==> src/rtl/inject_arbiter.sv <==
// Wormhole injection arbiter: merges NUM_REQ requesters onto one router local port.
// Define INJECT_ARB_STARVE_EN to add per-requester starvation counters that promote waiting low-priority sources.
module inject_arbiter #(
  parameter int unsigned NUM_REQ      = 4,
  parameter int unsigned FLIT_W       = 64,
  parameter int unsigned STARVE_LIMIT = 15
) (
  input  logic                       clk,
  input  logic                       rst,
  input  logic [NUM_REQ-1:0]         src_valid,
  input  logic [NUM_REQ*FLIT_W-1:0]  src_flit,
  input  logic [NUM_REQ-1:0]         src_last,
  input  logic [NUM_REQ-1:0]         src_hipri,
  output logic [NUM_REQ-1:0]         src_ready,
  output logic                       req_out,
  output logic [FLIT_W-1:0]          flit_out,
  input  logic                       ack_in,
  output logic [$clog2(NUM_REQ)-1:0] owner,
  output logic                       busy
);

  localparam int unsigned IDX_W = $clog2(NUM_REQ);

  typedef enum logic [1:0] {
    IDLE,
    HOLD,
    LOCK
  } state_t;

  state_t             state_q, state_d;
  logic               req_q, req_d;
  logic [FLIT_W-1:0]  flit_q, flit_d;
  logic               last_q, last_d;
  logic [IDX_W-1:0]   owner_q, owner_d;
  logic [IDX_W-1:0]   rr_ptr_q, rr_ptr_d;

  logic               load;
  logic               release_pkt;
  logic               owner_only;
  logic [IDX_W-1:0]   arb_ptr;
  logic [IDX_W-1:0]   hi_pick;
  logic [IDX_W-1:0]   any_pick;
  logic [IDX_W-1:0]   grant_idx;
  logic               grant;
  logic [NUM_REQ-1:0] grant_vec;
  logic [NUM_REQ-1:0] promoted;
  logic [NUM_REQ-1:0] hi_cand;

  function automatic logic [IDX_W-1:0] wrap_add(input logic [IDX_W-1:0] base,
                                                input int unsigned      off);
    int unsigned sum;
    sum = (32'(base) + off) % NUM_REQ;
    return IDX_W'(sum);
  endfunction

`ifdef INJECT_ARB_STARVE_EN
  logic [NUM_REQ-1:0][7:0] starve_q, starve_d;

  always_comb begin
    promoted = '0;
    for (int unsigned i = 0; i < NUM_REQ; i++) begin
      promoted[i] = (starve_q[i] >= 8'(STARVE_LIMIT));
    end
  end

  always_comb begin
    starve_d = starve_q;
    for (int unsigned i = 0; i < NUM_REQ; i++) begin
      if (grant_vec[i]) begin
        starve_d[i] = '0;
      end else if (src_valid[i] && (starve_q[i] != 8'hFF)) begin
        starve_d[i] = starve_q[i] + 8'd1;
      end
    end
  end

  always_ff @(posedge clk) begin
    if (rst) begin
      starve_q <= '0;
    end else begin
      starve_q <= starve_d;
    end
  end
`else
  always_comb begin
    promoted = '0;
  end
`endif

  always_comb begin
    load        = (state_q != HOLD) || ack_in;
    release_pkt = (state_q == HOLD) && ack_in && last_q;
    owner_only  = (state_q == LOCK) || ((state_q == HOLD) && !last_q);
    // A releasing owner hands the pointer on in the same cycle so back-to-back grants rotate.
    arb_ptr     = release_pkt ? wrap_add(owner_q, 1) : rr_ptr_q;
  end

  assign hi_cand = src_valid & (src_hipri | promoted);

  // Scanning from the far end lets the candidate nearest arb_ptr overwrite the rest.
  always_comb begin
    hi_pick  = arb_ptr;
    any_pick = arb_ptr;
    for (int unsigned k = NUM_REQ; k > 0; k--) begin
      if (hi_cand[wrap_add(arb_ptr, k - 1)]) begin
        hi_pick = wrap_add(arb_ptr, k - 1);
      end
      if (src_valid[wrap_add(arb_ptr, k - 1)]) begin
        any_pick = wrap_add(arb_ptr, k - 1);
      end
    end
  end

  always_comb begin
    grant     = 1'b0;
    grant_idx = owner_q;
    if (!rst && load) begin
      if (owner_only) begin
        grant = src_valid[owner_q];
      end else if (|src_valid) begin
        grant     = 1'b1;
        grant_idx = (|hi_cand) ? hi_pick : any_pick;
      end
    end
    grant_vec = '0;
    if (grant) begin
      grant_vec[grant_idx] = 1'b1;
    end
  end

  always_comb begin
    state_d  = state_q;
    req_d    = req_q;
    flit_d   = flit_q;
    last_d   = last_q;
    owner_d  = owner_q;
    rr_ptr_d = release_pkt ? arb_ptr : rr_ptr_q;

    if ((state_q == HOLD) && ack_in) begin
      req_d = 1'b0;
    end

    case (state_q)
      IDLE: if (grant) state_d = HOLD;
      HOLD: if (ack_in) state_d = grant ? HOLD : (last_q ? IDLE : LOCK);
      LOCK: if (grant) state_d = HOLD;
      default: state_d = IDLE;
    endcase

    if (grant) begin
      req_d   = 1'b1;
      flit_d  = src_flit[grant_idx*FLIT_W +: FLIT_W];
      last_d  = src_last[grant_idx];
      owner_d = grant_idx;
    end
  end

  always_ff @(posedge clk) begin
    if (rst) begin
      state_q  <= IDLE;
      req_q    <= 1'b0;
      flit_q   <= '0;
      last_q   <= 1'b0;
      owner_q  <= '0;
      rr_ptr_q <= '0;
    end else begin
      state_q  <= state_d;
      req_q    <= req_d;
      flit_q   <= flit_d;
      last_q   <= last_d;
      owner_q  <= owner_d;
      rr_ptr_q <= rr_ptr_d;
    end
  end

  assign src_ready = grant_vec;
  assign req_out   = req_q;
  assign flit_out  = flit_q;
  assign owner     = owner_q;
  assign busy      = (state_q != IDLE);

endmodule

==> config.mk <==
export PLATFORM = asap7
export DESIGN_NAME = inject_arbiter
export DESIGN_NICKNAME = d
export VERILOG_FILES = /design/src/rtl/inject_arbiter.sv
export SDC_FILE = /design/constraint.sdc
export NUM_CORES = 1
export LEC_CHECK = 0
export BUFFER_PORTS_ARGS = -buffer_cell BUFx4_ASAP7_75t_R
export CORE_ASPECT_RATIO = 0.7
export CORE_UTILIZATION = 45
export CORNER = WC
export CTS_BUF_LIST = BUFx16f_ASAP7_75t_R
export CTS_CLUSTER_SIZE = 28
export DETAILED_ROUTE_END_ITERATION = 12
export PLACE_DENSITY = 0.85
export SLEW_MARGIN = 10
export SYNTH_ARGS = -nofsm -noshare
export SYNTH_HDL_FRONTEND = slang
export SYNTH_SLANG_ARGS = --single-unit
==> constraint.sdc <==
# times in ps, capacitances in fF
create_clock -name clk -period 705 [get_ports clk]
set_clock_uncertainty 20 [all_clocks]
set_input_delay 70.5 -clock clk [delete_from_list [all_inputs] [get_ports clk]]
set_output_delay 70.5 -clock clk [all_outputs]
set_load 1 [all_outputs]
==> results.py, run 1 <==
metrics = {
    "timing": {
        "worstMarginPinSlew_ps": 195,
        "setup_violations": 0,
        "slew_violations": 0,
        "fin_crit_sh_pct": 99.0,
        "max_freq_mhz": 1430,
        "final-hold-violation-count": 0,
        "post-route-min-period_ps": 698,
        "slew-limit-headroom_pct": 39.2,
        "hold_ws_ps": 48.6,
        "rsz0062_at_grt": "yes",
    },
    "drt": {
        "drt-initial-drc-count": 155,
        "drt-m2-wl_mm": 1.11,
        "drt_first_pass_iters": 4,
        "postRouteAntennaNets": 0,
        "highest_layer": "M6",
        "post-route-drc-count": 0,
        "vias": 9274,
        "viasPerCell": 7.31,
        "wire_per_inst_um": 2.38,
        "wl_m4_um": 530,
        "drt-total-wl_mm": 3.02,
        "m3_length_mm": 1.18,
    },
    "synthesis": {
        "ys_seq_elements": 72,
        "ys_warn_count": 1,
        "synth.net_count": 1123,
        "synthSimpleGateAreaFrac_pct": 34.3,
        "ys_types": 33,
        "synth_top_area_share_pct": 21.7,
        "ys_seq_area_share_pct": 21.7,
        "synth-compound-area-share_pct": 32.1,
        "synth_area_um2": 96.9,
        "synth_comb_area_leader": "simple AND/OR/NAND/NOR gates",
        "synthAdderAreaFrac_pct": 0,
        "synth_area_leaders": "DFFHQNx1 22%, AND2x2 19%, OR3x1 9.2%",
        "synthXorXnorAreaFrac_pct": 0.346,
        "synth.largest_area_cell": "DFFHQNx1",
        "syn_area_per_cell_um2": 0.114,
        "syn_inst": 852,
    },
    "global_route": {
        "grt-ovfl-total": 0,
        "grt_pass1_wl_mm": 4.54,
        "grt_max_degree": 44,
        "grtUsageTotal_pct": 12.8,
        "grt_pass1_vias": 8424,
    },
    "layout": {
        "most-common-layout-cells": "340 x BUFx4, 208 x AND2x2, 111 x INVx1, 102 x OR3x1, 74 x OA21x2",
        "layout.nets": 1444,
        "syn2layout_area_growth_pct": 41.4,
        "fillers": 1111,
        "antenna_cells": 0,
        "layout-drive-gt1-share_pct": 66.1,
        "final_common_cell": "BUFx4",
    },
    "min_path": {
        "holdPathStages": 3,
        "hp-class": "in2reg",
    },
    "outcome": {
        "status": "complete, no violations",
    },
    "critical_path": {
        "crit_required_ps": 615,
        "worstPathArrival_ps": 607,
        "r2r_cells": 12,
        "worstPathMaxFanout": 4,
        "crit_path_end_kind": "primary output",
        "critPathKind": "reg2out",
        "start_kind": "flip-flop",
    },
    "cts": {
        "cts_tree": "done",
        "cts_buffers": 9,
        "h-tree-depth": 3,
        "postCtsHoldBufs": 0,
        "clk_pin_slew_ps": 16,
        "root_buffer": "BUFx16f",
        "cts_sinks": 72,
        "clk_latency_ps": 66,
        "clock_path_buffers": 2,
    },
    "power": {
        "power_per_cell_area_nw_per_um2": 3740,
        "power_uw": 512,
        "p_leak_uw": 1.91,
        "ir_drop_mv": 1.84,
    },
    "placement": {
        "dpl.hpwl_mm": 2.32,
        "io_buffers": 342,
        "gp_congestion": 0.586,
    },
    "die": {
        "die_area_um2": 279,
        "rows": 45,
        "die_w_um": 19.5,
        "die_h_um": 14.3,
        "ios": 343,
        "coreArea_um2": 213,
        "start_util_pct": 45.6,
    },
    "job": {
        "cap_viol_max_count": 0,
    },
}
==> power breakdown <==
part / switching [uW] / leakage, uW / internal, uW
registers: 8.90 / 0.205 / 127
logic: 99.1 / 1.62 / 146
clock network: 44.0 / 0.0817 / 85.0
total: 152 / 1.91 / 358
==> cell type report <==
cell class	count	area, um2	area share [%]
tap	90	2.62	1.92
timing repair buffer	389	39.9	29.2
clock buffer	11	3.53	2.58
clock inverter	5	0.306	0.223
sequential	72	21.0	15.3
multi-input combinational	589	64.7	47.2
inverter	112	4.93	3.60
==> metrics by stage <==
step	instances	util [%]	instance area (um2)	worst slack (ps)	TNS, ps
after floorplan	852	-	96.9	50.1	0
after global placement	1239	61.9	132	22.1	0
after detailed placement	1239	61.9	132	12.7	0
after CTS	1266	64.2	137	0.0853	0
after global routing	1268	64.5	137	-10.2	-28.2
final	1268	64.5	137	7.29	0
==> layer usage <==
| layer | track usage (%) | vias up |
|---|---|---|
| M4 | 6.74 | 200 |
| M6 | 0 | 0 |
| M2 | 31.1 | 4665 |
| M5 | 5.02 | 2 |
| M1 | - | 3556 |
| M3 | 20.7 | 851 |
| M7 | 0 | - |
==> registers in the layout, summed over array words and instances, names as in the netlist <==
| signal | count |
|---|---|
| owner | 2 |
| last_q | 1 |
| rr_ptr_q | 2 |
| state_q | 2 |
| flit_out | 64 |
| req_out | 1 |
==> worst max-delay path, stage by stage (launching register included) <==
cell and delay, ps:
DFFHQNx1 87, BUFx3 38, XOR2x2 42, OR5x1 59, OA211x2 57, OR4x1 67, AOI221x1 33, OA21x2 40
OA31x2 47, AND3x1 43, BUFx4f 28
==> cells in the mapped netlist <==
master      n
OR4x1       4
BUFx6f      4
INVx1     111
BUFx4f      4
AOI221x1    2
AO222x2     1
AO31x2     33
AO21x1      5
OR3x1     102
BUFx2      62
OR5x1       5
OAI21x1     1
AOI211x1    1
AO21x2      1
XNOR2x1     1
XOR2x2      1
AOI21x1     4
AND5x1      1
AO211x2     1
DFFHQNx1   72
NOR2x1      5
OR2x2       2
BUFx3       9
AND4x1      2
OA211x2    16
OA21x2     74
INVx2       1
AND3x1     40
AO221x1     3
NAND2x1     8
AND2x2    208
AO32x1     34
OA31x2     34
==> worst paths after layout <==
path | end | from | slack (ps)
setup / recovery | src_ready[3] | owner[0]$_SDFFE_PP0P_ | 7
hold / removal | req_out$_SDFFE_PP0P_ | ack_in | 49
setup reg to reg | flit_out[45]$_SDFFE_PP0P_ | owner[0]$_SDFFE_PP0P_ | 16
hold reg to reg | flit_out[48]$_SDFFE_PP0P_ | flit_out[48]$_SDFFE_PP0P_ | 89
==> cell families (layout without fill, tap and decap cells) <==
family / count (synthesis) / in the layout
xor+xnor: 2 / 2
compound gates: 210 / 210
buf+inv: 191 / 517
simple gates: 377 / 377
flops: 72 / 72
==> timing repair <==
| item | 4_1_cts | 5_1_grt |
|---|---|---|
| pin swaps | 9 | 3 |
| gates cloned | 2 | 0 |
| setup buffers | 9 | 3 |
| resized for setup | 7 | 11 |
| setup endpoints to repair | 4 | 63 |
Power figures use the tool's default switching activity.
==> run 2: changes to the inputs <==
--- a/config.mk
+++ b/config.mk
@@ -12,7 +12,9 @@
 export CTS_BUF_LIST = BUFx16f_ASAP7_75t_R
 export CTS_CLUSTER_SIZE = 28
 export DETAILED_ROUTE_END_ITERATION = 12
+export GPL_TIMING_DRIVEN = 0
 export PLACE_DENSITY = 0.85
+export RECOVER_POWER = 100
 export SLEW_MARGIN = 10
 export SYNTH_ARGS = -nofsm -noshare
 export SYNTH_HDL_FRONTEND = slang
==> run 2 against run 1 <==
Net effect:
- the run now ends with setup timing unresolved
- register-to-register slack lost 13 ps
- worst hold slack gained 1.9 ps
- sequential power is essentially flat
- total power is essentially flat
- combinational power grew 4%
- first-iteration DRC count grew 54%
- cell area grew 1.8%
- count of clock-buffer cells in the layout shrank 1
- critical path type unchanged
- largest cell class unchanged
- largest power group unchanged
==> results.py, run 2 (synthesized netlist as in run 1, its figures left out) <==
metrics = {
    "layout": {
        "most-common-layout-cells": "336 x BUFx4, 208 x AND2x2, 110 x INVx1, 102 x OR3x1, 74 x OA21x2",
        "seqCellArea_um2": 21.0,
        "multi_input_area_um2": 64.9,
        "layout.nets": 1487,
        "largest_reg_flops": 64,
        "stdcell_count": 1309,
        "final_common_cell": "BUFx4",
        "antenna_cells": 0,
        "layout-drive-gt1-share_pct": 67.5,
        "syn2layout_area_growth_pct": 43.9,
        "final_core_util_pct": 65.6,
        "fillers": 1132,
    },
    "cts": {
        "clk_pin_slew_ps": 15,
        "cts_sinks": 72,
        "postCtsHoldBufs": 0,
        "clk_latency_ps": 66,
        "root_buffer": "BUFx16f",
        "clock_path_buffers": 2,
        "cts_tree": "done",
        "h-tree-depth": 3,
        "cts_buffers": 9,
    },
    "drt": {
        "drt-total-wl_mm": 3.26,
        "vias": 9518,
        "drt_first_pass_iters": 4,
        "post-route-drc-count": 0,
        "viasPerCell": 7.27,
        "postRouteAntennaNets": 0,
        "wire_per_inst_um": 2.49,
        "drt-initial-drc-count": 239,
    },
    "die": {
        "rows": 45,
        "coreArea_um2": 213,
        "start_util_pct": 45.6,
        "die_area_um2": 279,
        "die_h_um": 14.3,
        "ios": 343,
        "die_w_um": 19.5,
    },
    "critical_path": {
        "worstPathMaxFanout": 6,
        "r2r-start": "owner[1]$_SDFFE_PP0P_",
        "start_kind": "flip-flop",
        "cpMaxStageDelayCell": "DFFHQNx1",
        "cp_slowest_stage_delay_ps": 81,
        "r2r_slack_ps": 3,
        "crit_required_ps": 615,
        "worstPathArrival_ps": 649,
        "worstReg2RegEnd": "flit_out[37]$_SDFFE_PP0P_",
        "critPathKind": "reg2out",
        "cp_top_family": "simple AND/OR/NAND/NOR gates",
        "critPathBufInv": 4,
        "cp-startpoint": "owner[1]$_SDFFE_PP0P_",
        "r2r_cells": 13,
        "crit_chain": "BUFx6f, XNOR2x1, OR5x1, OA211x2, OR4x1, AO221x1, AND3x1, OA31x2, BUFx6f, BUFx12f, AND3x1, BUFx4f",
        "crit_path_end_kind": "primary output",
    },
    "power": {
        "p_leak_uw": 1.94,
        "power_uw": 512,
        "ir_drop_mv": 1.53,
        "power_per_cell_area_nw_per_um2": 3670,
        "p_sw_share_pct": 30.5,
        "seqPwrFrac_pct": 26.4,
        "switching_power_uw": 156,
        "pwr-share-comb_pct": 50.2,
        "p_int_uw": 354,
        "power_frac_clock_pct": 23.4,
    },
    "global_route": {
        "m3_usage_pct": 22.5,
        "grt-ovfl-total": 0,
        "grt_busiest_layer": "M2",
        "grt_max_degree": 20,
        "grt_pass1_vias": 8763,
        "grtUsageTotal_pct": 13.8,
        "grt_pass1_wl_mm": 4.82,
        "grtUsagem2_pct": 32.8,
        "gr-usage-m4_pct": 7.24,
    },
    "job": {
        "cap_viol_max_count": 0,
    },
    "timing": {
        "final-hold-violation-count": 0,
        "fin_crit_sh_pct": 105,
        "slew-limit-headroom_pct": 63.8,
        "post-route-min-period_ps": 740,
        "max_freq_mhz": 1350,
        "worst_slack_ps": -34.5,
        "worstMarginPinSlew_ps": 116,
        "rsz0062_at_grt": "yes",
        "slew_violations": 0,
        "setup_violations": 4,
        "hold_ws_ps": 50.5,
    },
    "min_path": {
        "holdPathStages": 3,
        "worstHoldStart": "ack_in",
        "min_to": "req_out$_SDFFE_PP0P_",
        "hp-class": "in2reg",
    },
    "placement": {
        "gp_congestion": 0.595,
        "dp_cells": 1282,
        "place_ws_ps": -67.0,
        "io_buffers": 340,
        "dpl.hpwl_mm": 2.63,
    },
    "outcome": {
        "status": "finished, violations left",
        "violations": "setup timing",
    },
}
==> run 2: worst reg2reg max path, delay by kind of cell (launching register included) <==
family	cells	stage delay (ps)
AO/OA/AOI/OAI	4	191
XOR/XNOR	1	30
buffers and inverters	4	159
flip-flops	1	81
AND/OR/NAND/NOR	4	215
==> run 2: how the worst max path moves through the flow <==
stage | end | slack, ps | cells past startpoint
finish | src_ready[1] | -35 | 12
CTS | src_ready[1] | -38 | 12
floorplan | flit_out[45]$_SDFFE_PP0P_ | 50 | 11
global placement | src_ready[0] | -62 | 10
detailed placement | src_ready[0] | -67 | 10
global route | src_ready[3] | -51 | 12
==> run 2: per-layer routing <==
| layer | wire (um) | share of wire [%] |
|---|---|---|
| M4 | 566 | 17 |
| M5 | 225 | 6.9 |
| M2 | 1210 | 37 |
| M6 | 0 | 0 |
| M7 | 0 | 0 |
| M3 | 1260 | 39 |
==> run 2: through the flow <==
step	area, um2	TNS (ps)
4_1_cts	139	-90.7
3_5_place_dp	134	-2502
6_report	139	-85.0
5_1_grt	139	-204
2_1_floorplan	96.9	0
3_3_place_gp	134	-2183
==> run 2: final cells by class <==
type	count	area share [%]
Timing Repair Buffer	356	25.8
Clock inverter	4	0.167
Inverter	112	3.54
Multi-Input combinational cell	589	46.5
Clock buffer	10	2.30
Buffer	76	4.74
Sequential cell	72	15.1
Tap cell	90	1.88
==> run 2: power by group through the flow <==
| stage | logic [uW] | registers [uW] | clock network (uW) |
|---|---|---|---|
| 3_3_place_gp | 248 | 137 | 0 |
| 3_5_place_dp | 250 | 137 | 0 |
| 2_1_floorplan | 165 | 136 | 0 |
| 5_1_grt | 267 | 136 | 124 |
| 6_report | 257 | 135 | 120 |
| 4_1_cts | 256 | 135 | 120 |
==> run 2: what timing repair did <==
action / CTS / global route
resized for setup: 23 / 5
gates cloned: 0 / 0
setup endpoints to repair: 69 / 61
pin swaps: 10 / 3
setup buffers: 10 / 6
hold endpoints to repair: 0 / 0
